Note: the PDK is modified. The flow below ran on ASAP7 with modified .lib files, in which the cells' delays, pin capacitances and power were randomly rescaled. The results are therefore not those of the original ASAP7. The other PDK files (.lef, .gds, wire RC) are unchanged.

`src/rtl/pattern_detector_moore.sv`:
```
// Moore serial pattern detector: dout is high while the FSM sits in the full-match state.
// Optional PATTERN_DETECTOR_MATCH_COUNT_EN adds a saturating 16-bit match counter output.
module pattern_detector_moore #(
    parameter int                  PAT_LEN = 5,
    parameter logic [PAT_LEN-1:0]  PATTERN = 5'b10101,
    parameter bit                  OVERLAP = 1'b1
) (
    input  logic        clk,
    input  logic        rst,
    input  logic        din,
`ifdef PATTERN_DETECTOR_MATCH_COUNT_EN
    output logic [15:0] match_count,
`endif
    output logic        dout
);

    localparam int SW    = $clog2(PAT_LEN + 1);
    localparam int TBL_W = 2 * (PAT_LEN + 1) * SW;

    typedef logic [SW-1:0] state_t;

    localparam state_t S_IDLE  = state_t'(0);
    localparam state_t S_MATCH = state_t'(PAT_LEN);

    // Entry (2*k + b) holds the successor of state k on input bit b. Each entry is the
    // longest pattern prefix that is a suffix of (first k pattern bits, then b).
    function automatic logic [TBL_W-1:0] build_table();
        logic [TBL_W-1:0] tbl;
        logic [31:0]      recv;
        logic [31:0]      mask;
        logic [31:0]      prefix;
        int               base;
        int               best;
        tbl = '0;
        for (int k = 0; k <= PAT_LEN; k++) begin
            for (int b = 0; b < 2; b++) begin
                base = ((k == PAT_LEN) && !OVERLAP) ? 0 : k;
                recv = (32'(PATTERN) >> (PAT_LEN - base));
                recv = (recv << 1) | 32'(b);
                best = 0;
                for (int j = 1; j <= PAT_LEN; j++) begin
                    if (j <= base + 1) begin
                        mask   = (32'd1 << j) - 32'd1;
                        prefix = 32'(PATTERN) >> (PAT_LEN - j);
                        if ((recv & mask) == prefix) begin
                            best = j;
                        end
                    end
                end
                tbl[(2 * k + b) * SW +: SW] = SW'(best);
            end
        end
        return tbl;
    endfunction

    localparam logic [TBL_W-1:0] NEXT_TBL = build_table();

    state_t state_q, state_d;
    logic   dout_q,  dout_d;

    always_comb begin
        state_d = NEXT_TBL[(2 * int'(state_q) + int'(din)) * SW +: SW];
        dout_d  = (state_d == S_MATCH);
        if (rst) begin
            state_d = S_IDLE;
            dout_d  = 1'b0;
        end
    end

    always_ff @(posedge clk) begin
        state_q <= state_d;
        dout_q  <= dout_d;
    end

    assign dout = dout_q;

`ifdef PATTERN_DETECTOR_MATCH_COUNT_EN
    logic [15:0] count_q, count_d;

    always_comb begin
        count_d = count_q;
        if (rst) begin
            count_d = '0;
        end else if (state_d == S_MATCH && count_q != 16'hFFFF) begin
            count_d = count_q + 16'd1;
        end
    end

    always_ff @(posedge clk) begin
        count_q <= count_d;
    end

    assign match_count = count_q;
`endif

endmodule

```
`config.mk`:
```
export PLATFORM = asap7
export DESIGN_NAME = pattern_detector_moore
export DESIGN_NICKNAME = d
export VERILOG_FILES = /design/src/rtl/pattern_detector_moore.sv
export SDC_FILE = /design/constraint.sdc
export NUM_CORES = 1
export LEC_CHECK = 0
export BC_NLDM_LIB_FILES = /design/modified/asap7sc7p5t_AO_RVT_FF_nldm_211120.lib /design/modified/asap7sc7p5t_INVBUF_RVT_FF_nldm_220122.lib /design/modified/asap7sc7p5t_OA_RVT_FF_nldm_211120.lib /design/modified/asap7sc7p5t_SIMPLE_RVT_FF_nldm_211120.lib /design/modified/asap7sc7p5t_SEQ_RVT_FF_nldm_220123.lib
export BUFFER_PORTS_ARGS = -buffer_cell BUFx2_ASAP7_75t_R
export CORE_AREA = 1 1 5.1 5.3
export CORNER = BC
export CTS_BUF_LIST = BUFx4_ASAP7_75t_R BUFx8_ASAP7_75t_R
export CTS_CLUSTER_DIAMETER = 40
export DETAILED_ROUTE_END_ITERATION = 16
export DIE_AREA = 0 0 6.1 6.3
export GPL_ROUTABILITY_DRIVEN = 0
export GPL_TIMING_DRIVEN = 1
export PLACE_DENSITY = 0.4
export SYNTH_ARGS = -nofsm -noshare
export SYNTH_HDL_FRONTEND = slang
export SYNTH_SLANG_ARGS = --single-unit
export TNS_END_PERCENT = 1
```
`constraint.sdc`:
```
# times in ps, capacitances in fF
create_clock -name clk -period 420 [get_ports clk]
set_clock_uncertainty 15 [all_clocks]
set_input_delay 21 -clock clk [delete_from_list [all_inputs] [get_ports clk]]
set_output_delay 21 -clock clk [all_outputs]
set_load 2 [all_outputs]
```
`asap7_excerpts/config.mk`:
```
# From asap7/config.mk (excerpt)
# A value set with ?= is a default, which the design's own settings replace.
export DONT_USE_CELLS          = *x1p*_ASAP7* *xp*_ASAP7*
export DONT_USE_CELLS          += SDF* ICG*
export IO_PLACER_H             ?= M4
export IO_PLACER_V             ?= M5
export PLACE_DENSITY ?= 0.60
export MIN_ROUTING_LAYER       ?= M2
export MIN_CLK_ROUTING_LAYER   ?= M4
export MAX_ROUTING_LAYER       ?= M7
```
`asap7_excerpts/tech.lef`:
```
# From asap7/lef/asap7_tech_1x_201209.lef (excerpt)
LAYER M1
  TYPE ROUTING ;
  DIRECTION VERTICAL ;
  PITCH 0.036 ;
  WIDTH 0.018 ;
END M1
LAYER M2
  TYPE ROUTING ;
  DIRECTION HORIZONTAL ;
  WIDTH 0.018 ;
  PITCH 0.045 0.036 ;
END M2
LAYER M3
  TYPE ROUTING ;
  DIRECTION VERTICAL ;
  PITCH 0.036 ;
  WIDTH 0.018 ;
END M3
LAYER M4
  TYPE ROUTING ;
  DIRECTION HORIZONTAL ;
  PITCH 0.048 ;
  WIDTH 0.024 ;
END M4
LAYER M5
  TYPE ROUTING ;
  DIRECTION VERTICAL ;
  PITCH 0.048 ;
  WIDTH 0.024 ;
END M5
LAYER M6
  TYPE ROUTING ;
  DIRECTION HORIZONTAL ;
  PITCH 0.064 ;
  WIDTH 0.032 ;
END M6
LAYER M7
  TYPE ROUTING ;
  DIRECTION VERTICAL ;
  PITCH 0.064 ;
  WIDTH 0.032 ;
  TYPE ROUTING ;
  DIRECTION VERTICAL ;
END M7
# From asap7/lef/asap7sc7p5t_28_R_1x_220121a.lef (excerpt)
SITE asap7sc7p5t
  CLASS CORE ;
  SIZE 0.054 BY 0.270 ;
END asap7sc7p5t
```
`asap7_excerpts/setRC.tcl`:
```
# From asap7/setRC.tcl (excerpt)
# kohm/um and fF/um, for estimates until the routed wires are extracted.
set_layer_rc -layer M2 -resistance 4.62311E-02 -capacitance 1.84542E-01
set_layer_rc -layer M3 -resistance 3.63251E-02 -capacitance 1.53955E-01
set_layer_rc -layer M4 -resistance 2.03083E-02 -capacitance 1.89434E-01
set_layer_rc -layer M5 -resistance 1.93005E-02 -capacitance 1.71593E-01
set_layer_rc -layer M6 -resistance 1.18619E-02 -capacitance 1.76146E-01
set_layer_rc -layer M7 -resistance 1.25311E-02 -capacitance 1.47030E-01
set_wire_rc -signal -resistance 3.23151E-02 -capacitance 1.73323E-01
set_wire_rc -clock -resistance 5.13971E-02 -capacitance 1.44549E-01
```
`asap7_excerpts/modified/cells.lib`:
```
/* modified .lib (not the original values) */
/* Excerpt of the modified library that the flow read. It holds, for a selection of cell families,
   the type with the most total area after synthesis of run 1. It also covers part of the worst
   setup path after layout of run 1. Delay tables are given for some arcs of that path, cut to the
   rows and columns near its slews and loads. Of an arc's conditions, only those that set its delay
   on the path are kept. The other tables are samples, cut to their first index points. All files
   have the units and conditions of the first. Everything else is left out. */
/* /design/modified/asap7sc7p5t_INVBUF_RVT_FF_nldm_220122.lib (modified) */
library (asap7sc7p5t_INVBUF_RVT_FF_nldm_211120) {
  delay_model : table_lookup;
  capacitive_load_unit (1,ff);
  leakage_power_unit : "1pW";
  time_unit : "1ps";
  voltage_unit : "1V";
  nom_voltage : 0.77;
  lu_table_template (delay_template_7x7_x1) {
    variable_1 : input_net_transition;
    variable_2 : total_output_net_capacitance;
  }
  power_lut_template (power_template_7x7_x1) {
    variable_1 : input_transition_time;
    variable_2 : total_output_net_capacitance;
  }
  cell (BUFx2_ASAP7_75t_R) {
    area : 0.0729;
    leakage_power () {
      value : 66.9735;
    }
    pin (Y) {
      direction : output;
      function : "A";
      max_capacitance : 92.16;
      timing () {
        related_pin : "A";
        timing_sense : positive_unate;
        timing_type : combinational;
        cell_rise (delay_template_7x7_x1) {
          index_1 ("5, 10");
          index_2 ("1.44, 2.88, 5.76");
          values ( \
            "15.5279, 18.3264, 23.2887", \
            "17.3938, 20.1851, 25.1505" \
          );
        }
      }
    }
    pin (A) {
      direction : input;
      capacitance : 0.473174;
    }
  }
  cell (INVx1_ASAP7_75t_R) {
    area : 0.04374;
    leakage_power () {
      value : 18.2651;
    }
    pin (Y) {
      direction : output;
      function : "!A";
      max_capacitance : 46.08;
      timing () {
        related_pin : "A";
        timing_sense : negative_unate;
        timing_type : combinational;
        cell_rise (delay_template_7x7_x1) {
          index_1 ("5, 10, 20");
          index_2 ("0.72, 1.44");
          values ( \
            "4.68473, 6.46604", \
            "6.01789, 7.98289", \
            "7.90457, 10.5147" \
          );
        }
      }
      internal_power () {
        related_pin : "A";
        rise_power (power_template_7x7_x1) {
          index_1 ("5, 10");
          index_2 ("0.72, 1.44, 2.88");
          values ( \
            "0.187337, 0.19294, 0.197537", \
            "0.180373, 0.183745, 0.187158" \
          );
        }
      }
    }
    pin (A) {
      direction : input;
      capacitance : 0.512787;
    }
  }
}
/* /design/modified/asap7sc7p5t_OA_RVT_FF_nldm_211120.lib (modified) */
library (asap7sc7p5t_OA_RVT_FF_nldm_211120) {
  lu_table_template (delay_template_7x7_x1) {
    variable_1 : input_net_transition;
    variable_2 : total_output_net_capacitance;
  }
  cell (OA211x2_ASAP7_75t_R) {
    area : 0.11664;
    leakage_power () {
      value : 43.948;
    }
    pin (Y) {
      direction : output;
      function : "(A1 * B * C) + (A2 * B * C)";
      max_capacitance : 92.16;
    }
    pin (A1) {
      direction : input;
      capacitance : 0.470814;
    }
    pin (A2) {
      direction : input;
      capacitance : 0.496265;
    }
    pin (B) {
      direction : input;
      capacitance : 0.380205;
    }
    pin (C) {
      direction : input;
      capacitance : 0.389117;
    }
  }
  cell (OA21x2_ASAP7_75t_R) {
    area : 0.10206;
    pin (Y) {
      direction : output;
      function : "(A1 * B) + (A2 * B)";
      max_capacitance : 92.16;
      timing () {
        related_pin : "A2";
        timing_sense : positive_unate;
        timing_type : combinational;
        cell_rise (delay_template_7x7_x1) {
          index_1 ("5, 10, 20");
          index_2 ("1.44, 2.88");
          values ( \
            "17.4964, 20.4168", \
            "19.0815, 22.0013", \
            "22.2166, 25.1289" \
          );
        }
      }
    }
    pin (A1) {
      direction : input;
      capacitance : 0.537971;
    }
    pin (A2) {
      direction : input;
      capacitance : 0.564186;
    }
    pin (B) {
      direction : input;
      capacitance : 0.553599;
    }
  }
}
/* /design/modified/asap7sc7p5t_SIMPLE_RVT_FF_nldm_211120.lib (modified) */
library (asap7sc7p5t_SIMPLE_RVT_FF_nldm_250407) {
  lu_table_template (delay_template_7x7) {
    variable_1 : input_net_transition;
    variable_2 : total_output_net_capacitance;
  }
  power_lut_template (power_template_7x7) {
    variable_1 : input_transition_time;
    variable_2 : total_output_net_capacitance;
  }
  cell (AND3x1_ASAP7_75t_R) {
    area : 0.08748;
    cell_leakage_power : 41.2687;
    leakage_power () {
      value : 41.2687;
    }
    pin (Y) {
      direction : output;
      function : "(A * B * C)";
      max_capacitance : 46.08;
      timing () {
        related_pin : "C";
        timing_sense : positive_unate;
        timing_type : combinational;
        cell_rise (delay_template_7x7) {
          index_1 ("20, 40");
          index_2 ("0.72, 1.44");
          values ( \
            "17.8624, 20.3149", \
            "19.4859, 22.0069" \
          );
        }
      }
      internal_power () {
        related_pin : "C";
        rise_power (power_template_7x7) {
          index_1 ("5, 10");
          index_2 ("0.72, 1.44");
          values ( \
            "0.307806, 0.316165", \
            "0.29873, 0.306999" \
          );
        }
      }
    }
    pin (A) {
      direction : input;
      capacitance : 0.699055;
    }
    pin (B) {
      direction : input;
      capacitance : 0.655318;
    }
    pin (C) {
      direction : input;
      capacitance : 0.690596;
    }
  }
  cell (XNOR2x1_ASAP7_75t_R) {
    area : 0.17496;
    cell_leakage_power : 60.4611;
    leakage_power () {
      value : 60.4611;
    }
    pin (Y) {
      direction : output;
      function : "(A * B) + (!A * !B)";
      max_capacitance : 46.08;
      timing () {
        related_pin : "A";
        timing_sense : positive_unate;
        timing_type : combinational;
        when : "B";
        cell_rise (delay_template_7x7) {
          index_1 ("40, 80");
          index_2 ("0.72, 1.44");
          values ( \
            "35.005, 37.313", \
            "42.9556, 45.3842" \
          );
        }
      }
    }
    pin (A) {
      direction : input;
      capacitance : 1.46266;
    }
    pin (B) {
      direction : input;
      capacitance : 1.47834;
    }
  }
}
/* /design/modified/asap7sc7p5t_SEQ_RVT_FF_nldm_220123.lib (modified) */
library (asap7sc7p5t_SEQ_RVT_FF_nldm_220123) {
  lu_table_template (delay_template_7x7) {
    variable_1 : input_net_transition;
    variable_2 : total_output_net_capacitance;
  }
  power_lut_template (passive_power_template_7x1) {
    variable_1 : input_transition_time;
  }
  cell (DFFHQNx1_ASAP7_75t_R) {
    area : 0.2916;
    leakage_power () {
      value : 106.996;
    }
    pin (QN) {
      direction : output;
      function : "IQN";
      max_capacitance : 46.08;
      timing () {
        related_pin : "CLK";
        timing_sense : non_unate;
        timing_type : rising_edge;
        cell_rise (delay_template_7x7) {
          index_1 ("5, 10");
          index_2 ("2.88, 5.76, 11.52");
          values ( \
            "65.926, 80.0567, 104.792", \
            "68.3119, 82.4744, 107.23" \
          );
        }
      }
    }
    pin (CLK) {
      direction : input;
      capacitance : 0.381067;
      internal_power () {
        when : "(!D * !QN)";
        fall_power (passive_power_template_7x1) {
          index_1 ("5, 10, 20");
          values ( \
            "0.664244, 0.658882, 0.65411" \
          );
        }
      }
    }
    pin (D) {
      direction : input;
      capacitance : 0.453585;
    }
    ff (IQN,IQNN) {
      clocked_on : "CLK";
      next_state : "!D";
    }
  }
}
```
# results with the modified .lib
# Word-level counts from Yosys, hierarchy flattened
# Index checks and enable logic that the tools add are counted.
# word_totals
register_bits	4
output_inout_bits	1
word_cells	6
in_bits	3
# classes
multipliers	1
addsub	1
shifts	1
eq_ne	1
# ops
cell	count
indexed part select 36 x 8 -> 3 bit (first input constant)	1
multiplier 5 x 2 -> 7 bit (second input constant)	1
adder 4 x 1 -> 5 bit	1
equality test 3 bit (second input constant)	1

# Depth between registers and ports, before layout
# Gate-level depths: netlist of run 1.
# depth
ltp_word	4
depth_mapped	4
ltp_nobuf	3

# Worst setup path before layout of run 1
# No wires, ideal clock.
# synth_path
path_kind	flip-flop to flip-flop
from	register state_q[0]
to	register state_q[2]
setup_ps	23.4
arrival_ps	135.1
stages_incl_launch_ff	4
required_time_ps	381.6
synth_period_minus_slack_ps	173.5
setup_slack_ps	246.5
cell_sequence	DFFHQNx1 -> XNOR2x1 -> AND3x1 -> OA21x2
# synth_between
elab_chain_len	3
# synth_rtl
item	line	text
start, declared	58	state_t state_q, state_d;
start signal, assigned	71	state_q <= state_d;
adder 4 x 1 -> 5 bit	62	state_d = NEXT_TBL[(2 * int'(state_q) + int'(din)) * SW +: SW];
multiplier 5 x 2 -> 7 bit	62	
indexed part select 36 x 8 -> 3 bit	62	
# No other way between the ends.
# A chain may end at the register's enable or synchronous reset.

# Final worst setup path of run 1
# Same ends and word-level chain as after synthesis.

# Cells and area after synthesis of run 1, for the excerpt's cell types
# synth_cells_by_type
cell_type	count	total_area_um2
DFFHQNx1	4	1.166
AND3x1	3	0.262
INVx1	6	0.262
OA211x2	2	0.233
XNOR2x1	1	0.175
BUFx2	2	0.146
OA21x2	1	0.102
types not in the excerpt (2)	2	0.219
total	21	2.566

# Slew, load and delay along the final worst setup path of run 1
# Loads are pin plus wire capacitance. Wire resistance can move a delay away from a plain table lookup.
# layout_path_start
path_kind	flip-flop to flip-flop
launch_clock_arrival_ps	39.5
# layout_path_arcs
cell_type	arc	edge_in_out	wire_delay_in_ps	input_slew_ps	output_load_fF	cell_delay_ps
DFFHQNx1	CLK->QN	rise->rise	0.0	8.5	3.38	70.0
XNOR2x1	A->Y	rise->rise	0.2	45.1	0.78	36.2
AND3x1	C->Y	rise->rise	0.1	29.1	0.62	18.2
OA21x2	A2->Y	rise->rise	0.0	8.5	0.49	16.7
# layout_capture
arrival_ps	180.9
required_time_ps	432.9
setup_slack_ps	252.1

# results with the modified .lib
==> flow_metrics.py, run 1 <==
metrics = {
    "outcome": {
        "outcome": "complete, no violations",
    },
    "power_and_ir_drop": {
        "p_switching_w": 0.000006409,
        "finalPower_w": 0.00003751,
        "p_int_w": 0.00003110,
        "power_frac_seq_pct": 37.0,
        "powerDensity_mw_per_mm2": 9287,
        "leakage_nw": 1.274,
        "peakVddDrop_mv": 1.473,
        "comb_power_share_pct": 8.0,
        "p_clk_share_pct": 55.0,
        "sw_frac_of_total_pct": 17.09,
    },
    "worst_setup_path": {
        "critPathSlowestCell": "DFFHQNx1",
        "path_buf_inv": 0,
        "crit_path_max_incr_delay_ps": 70,
        "critPathRequiredTime_ps": 433,
        "start_kind": "register",
        "cp_cell_sequence": "XNOR2x1, AND3x1, OA21x2",
        "arrival_ps": 181,
        "critPathTopFamily": "flip-flops",
        "setup.worst_path.end_class": "register",
        "crit_fanout": 4,
        "path_class": "register to register",
        "r2r_slack_ps": 252,
    },
    "clock_tree": {
        "clockBufferDepth": 2,
        "cts_num_sinks": 4,
        "clock-root-buffer": "BUFx4",
        "cts.clk_slew.worst_paths_ps": 8,
        "ctsHtreeMaxLevel": 1,
        "cts_buffers": 3,
        "clkLatencyLatePin_ps": 40,
        "cts_tree": "done",
    },
    "sta": {
        "setup_violations": 0,
        "tns_ps": 0,
        "rsz0062_at_grt": "no",
        "whs_ps": 0.8853,
        "layout_min_cycle_time_ps": 167.9,
        "slew_headroom_pct": 85.91,
        "hold_violations": 0,
        "period_share_pct": 39.98,
        "fmax_mhz": 5955,
        "final_max_slew_viol_count": 0,
        "worstMarginPinSlew_ps": 45.09,
    },
    "logic_synthesis": {
        "yosysWarnings": 1,
        "synth_comb_area_leader": "simple AND/OR/NAND/NOR gates",
        "synth_fa_ha_area_share_pct": 0,
        "synth_nets": 24,
        "synth_area_leaders": "DFFHQNx1 (45%), AND3x1 (10%), INVx1 (10%), OA211x2 (9.1%), XNOR2x1 (6.8%)",
        "synth_cell_types": 9,
        "postSynthCellCount": 21,
        "yosys.area.top_type": "DFFHQNx1",
        "synth_compound_area_share_pct": 13.07,
        "synth_area_um2": 2.566,
        "synth.avg_cell_area_um2": 0.1222,
        "synth_top_area_share_pct": 45.45,
        "yosysSeqAreaShare_pct": 45.45,
        "synth-xor-area-share_pct": 6.818,
        "yosys.area_share.simple_pct": 18.75,
        "yosys_register_bits": 4,
    },
    "routing": {
        "ant_nets": 0,
        "vias_per_cell": 3.293,
        "firstDrtPassIters": 1,
        "drc": 0,
        "wl_per_cell_um": 0.7414,
        "wl_um": 43,
        "drt_iter0_drc": 0,
        "num_vias": 191,
    },
    "floorplanning": {
        "die_h_um": 6.300,
        "start_util_pct": 15.64,
        "row_count": 15,
        "ios": 4,
        "core_um2": 16.40,
        "die_w_um": 6.100,
        "die_area_um2": 38.43,
    },
    "global_routing": {
        "grt_pass1_vias": 190,
        "grt_pass1_wl_um": 70,
        "grt.total_usage_pct": 1.771,
        "grt_overflow": 0,
        "grt_start_max_net_pins": 6,
    },
    "place": {
        "portBuffers": 3,
        "numPlacedInstances": 52,
        "hpwl_um": 33,
    },
    "min_path": {
        "worst_hold_path_type": "input pin to register",
    },
    "layout": {
        "nNetsFinal": 33,
        "drive_gt1_share_pct": 42.86,
        "post-route-util_pct": 24.62,
        "finalNonFillerCells": 58,
        "diodes": 0,
        "syn2layout_area_growth_pct": 57.39,
    },
    "flow_run": {
        "cap_violations": 0,
    },
}
[metrics by stage]
| step | area, um^2 | setup WS [ps] |
|---|---|---|
| 2_1_floorplan | 2.566 | 246.5 |
| 3_3_place_gp | 3.514 | 244.2 |
| 3_5_place_dp | 3.514 | 242.8 |
| 4_1_cts | 4.039 | 251.2 |
| 5_1_grt | 4.039 | 249.8 |
| 6_report | 4.039 | 252.1 |
[area by class of cell]
type | instances | area, um^2
Sequential cell | 4 | 1.166
Timing Repair Buffer | 6 | 0.4374
Fill cell | 92 | 12.36
Tap cell | 30 | 0.8748
Multi-Input combinational cell | 9 | 0.9914
Inverter | 6 | 0.2624
Clock buffer | 3 | 0.3062
[registers in the layout (all words and copies together), names as in the netlist]
| name | cells |
|---|---|
| dout | 1 |
| state_q | 3 |
[cells in the mapped netlist (all sizes together)]
cell	instances
BUF	2
DFFHQN	4
INV	6
OA211	2
AND5	1
OA21	1
XNOR2	1
AND4	1
AND3	3
[tightest hold or removal path: cells and delay by family]
kind                   cells  cell delay [ps]
buffers and inverters      2               32
AND/OR/NAND/NOR            1               18
[layer usage]
layer  GRT usage (%)  wire (um)
M4            0.9174          4
M2             2.980         15
M6                 0          0
M7                 0          0
M3             2.116         18
M5             3.156          5
[path summary, 6_finish.rpt]
kind	start	endpoint	depth (start not counted)
hold reg to reg	state_q[2]$_SDFF_PP0_	dout$_SDFF_PP0_	2
setup / recovery	state_q[0]$_SDFF_PP0_	state_q[2]$_SDFF_PP0_	3
setup reg to reg	state_q[0]$_SDFF_PP0_	state_q[2]$_SDFF_PP0_	3
hold / removal	din	dout$_SDFF_PP0_	3
[power groups by stage]
| stage | registers [W] | clock network (W) | logic [W] |
|---|---|---|---|
| 3_5_place_dp | 0.0000142 | 0 | 0.00000244 |
| 5_1_grt | 0.0000139 | 0.0000217 | 0.00000313 |
| 4_1_cts | 0.0000139 | 0.0000209 | 0.00000301 |
| 6_report | 0.0000139 | 0.0000206 | 0.00000300 |
| 3_3_place_gp | 0.0000142 | 0 | 0.00000241 |
| 2_1_floorplan | 0.0000142 | 0 | 0.00000198 |
[what timing repair did]
| item | in CTS | in global routing |
|---|---|---|
| hold endpoints to repair | 4 | 0 |
| setup buffers | 0 | 0 |
| hold buffers | 3 | 0 |
| gates resized for setup | 0 | 0 |
[cells in the final DEF, fill, tap and decap left out, drive strengths merged]
cell	count
XNOR2	1
AND5	1
BUF	9
DFFHQN	4
AND3	3
OA211	2
OA21	1
INV	6
AND4	1
[cell families (layout without fill, tap and decap cells)]
family / count (synthesis) / in the layout
DFF: 4 / 4
xor gates and xnor gates: 1 / 1
and+or+nand+nor: 5 / 5
AOI/OAI and AO/OA: 3 / 3
buffers and inverters: 8 / 15
(Power assumes the default switching activity.)
==> run 2: changes to the inputs <==
- clock period: 420 -> 170 ps (I/O delays scaled with it)
# results with the modified .lib
==> run 2 against run 1 <==
  * First-iteration DRC count increased by 3
  * Clock power grew to 2.5 times the previous value
  * Register-to-register slack worse by 240 ps
  * Critical path depth up 1
  * Critical endpoint unchanged
  * Sequential share of layout area decreased by 1.6 points
  * Critical path type unchanged
  * Wire length unchanged
  * Hold slack worse by 0.54 ps
  * Count of clock-buffer cells in the layout is the same
  * Flip-flop and latch count did not move
==> flow_metrics.py, run 2 (synthesis results as in run 1) <==
metrics = {
    "power_and_ir_drop": {
        "peakVddDrop_mv": 2.318,
        "p_int_w": 0.00007806,
        "finalPower_w": 0.00009474,
        "p_switching_w": 0.00001667,
        "comb_power_share_pct": 9.6,
        "p_clk_share_pct": 54.5,
        "leakage_nw": 1.414,
        "powerDensity_mw_per_mm2": 22180,
        "power_frac_seq_pct": 36.0,
        "sw_frac_of_total_pct": 17.60,
    },
    "sta": {
        "layout_min_cycle_time_ps": 159.2,
        "setup_violations": 0,
        "fin_ws_ps": 10.81,
        "hold_violations": 0,
        "whs_ps": 0.3409,
        "slew_headroom_pct": 85.46,
        "tns_ps": 0,
        "period_share_pct": 93.64,
        "fmax_mhz": 6282,
        "final_max_slew_viol_count": 0,
        "rsz0062_at_grt": "no",
        "worstMarginPinSlew_ps": 46.53,
    },
    "worst_setup_path": {
        "critPathRequiredTime_ps": 183,
        "start_kind": "register",
        "crit_path_max_incr_delay_ps": 61,
        "cp.depth": 4,
        "path_class": "register to register",
        "critPathSlowestCell": "DFFHQNx1",
        "r2r-end": "state_q[2]$_SDFF_PP0_",
        "r2r_slack_ps": 11,
        "critPathTopFamily": "flip-flops",
        "setup.worst_path.end_class": "register",
        "startpoint": "state_q[0]$_SDFF_PP0_",
        "reg2reg_from": "state_q[0]$_SDFF_PP0_",
        "r2r_cells": 4,
        "path_buf_inv": 2,
        "crit_fanout": 3,
        "arrival_ps": 172,
        "cp_cell_sequence": "BUFx3, INVx1, AND4x1, OA21x2",
    },
    "clock_tree": {
        "clkLatencyLatePin_ps": 40,
        "cts_tree": "done",
        "clock-root-buffer": "BUFx4",
        "clockBufferDepth": 2,
        "ctsHtreeMaxLevel": 1,
        "cts_buffers": 3,
        "cts_num_sinks": 4,
        "cts.clk_slew.worst_paths_ps": 9,
        "cts_resized": 0,
    },
    "outcome": {
        "outcome": "complete, no violations",
    },
    "layout": {
        "final_common_cell": "BUFx2",
        "fill_cells": 95,
        "final_cell_mix": "BUFx2 (8), INVx1 (6), DFFHQNx1 (4)",
        "drive_gt1_share_pct": 48.39,
        "syn2layout_area_growth_pct": 66.48,
        "diodes": 0,
        "nNetsFinal": 36,
        "largest_register_ffs": 3,
        "regMostFlops": "state_q",
    },
    "routing": {
        "ant_nets": 0,
        "wl_per_cell_um": 0.7049,
        "firstDrtPassIters": 2,
        "drt_iter0_drc": 3,
        "num_vias": 197,
        "wl_um": 43,
        "drc": 0,
        "vias_per_cell": 3.230,
    },
    "floorplanning": {
        "ios": 4,
        "die_h_um": 6.300,
        "die_area_um2": 38.43,
        "row_count": 15,
        "start_util_pct": 15.64,
        "die_w_um": 6.100,
        "core_um2": 16.40,
    },
    "min_path": {
        "whs_path_depth": 5,
        "worstHoldStart": "rst",
        "hold_end": "dout$_SDFF_PP0_",
        "worst_hold_path_type": "input pin to register",
    },
    "global_routing": {
        "grt.total_usage_pct": 1.713,
        "grt_overflow": 0,
        "grt_pass1_vias": 207,
        "grt_start_max_net_pins": 6,
        "grt_pass1_wl_um": 71,
    },
    "flow_run": {
        "cap_violations": 0,
    },
    "place": {
        "portBuffers": 3,
        "detailedPlace.worstSlack_ps": 3.679,
    },
}
[run 2: per-layer routing]
| metal | routed length (um) | track usage [%] |
|---|---|---|
| M2 | 14 | 2.567 |
| M4 | 3 | 0.5734 |
| M3 | 20 | 2.685 |
| M5 | 5 | 2.829 |
| M7 | 0 | 0 |
| M6 | 0 | 0 |
[run 2: power groups by stage]
| stage | logic (W) | clock network [W] | registers [W] |
|---|---|---|---|
| finish | 0.00000906 | 0.0000516 | 0.0000341 |
| detailed placement | 0.00000681 | 0 | 0.0000349 |
| global placement | 0.00000679 | 0 | 0.0000349 |
| CTS | 0.00000915 | 0.0000516 | 0.0000341 |
| floorplan | 0.00000492 | 0 | 0.0000350 |
| global route | 0.00000947 | 0.0000535 | 0.0000341 |
[run 2: what timing repair did]
item	in CTS	in global routing
setup buffers	0	0
endpoints found under the hold margin	4	0
hold buffers	5	0
[run 2: stage by stage]
step                      utilization, %  instances  area [um^2]
final                              26.04         61        4.272
after floorplan                        -         21        2.566
after CTS                          26.04         61        4.272
after detailed placement           21.96         53        3.601
after global routing               26.04         61        4.272
after global placement             21.96         53        3.601
[run 2: worst register-to-register path, delay by kind of cell, from the launching register on]
| family | cells | stage delay [ps] |
|---|---|---|
| DFF | 1 | 61 |
| buffers and inverters | 2 | 33 |
| and+or+nand+nor | 1 | 20 |
| AOI/OAI and AO/OA | 1 | 18 |
[run 2: how the worst max path moves through the flow]
stage	endpoint	slack [ps]
floorplan	state_q[2]$_SDFF_PP0_	0.6
global placement	state_q[2]$_SDFF_PP0_	5
detailed placement	state_q[2]$_SDFF_PP0_	4
CTS	state_q[2]$_SDFF_PP0_	11
global route	state_q[2]$_SDFF_PP0_	8
finish	state_q[2]$_SDFF_PP0_	11
[run 2: final cells by class]
type | instances | area [um^2] | area share, %
Sequential cell | 4 | 1.166 | 27.30
Inverter | 6 | 0.2624 | 6.143
Multi-Input combinational cell | 9 | 0.9914 | 23.21
Timing Repair Buffer | 9 | 0.6707 | 15.70
Clock buffer | 3 | 0.3062 | 7.167
Tap cell | 30 | 0.8748 | 20.48
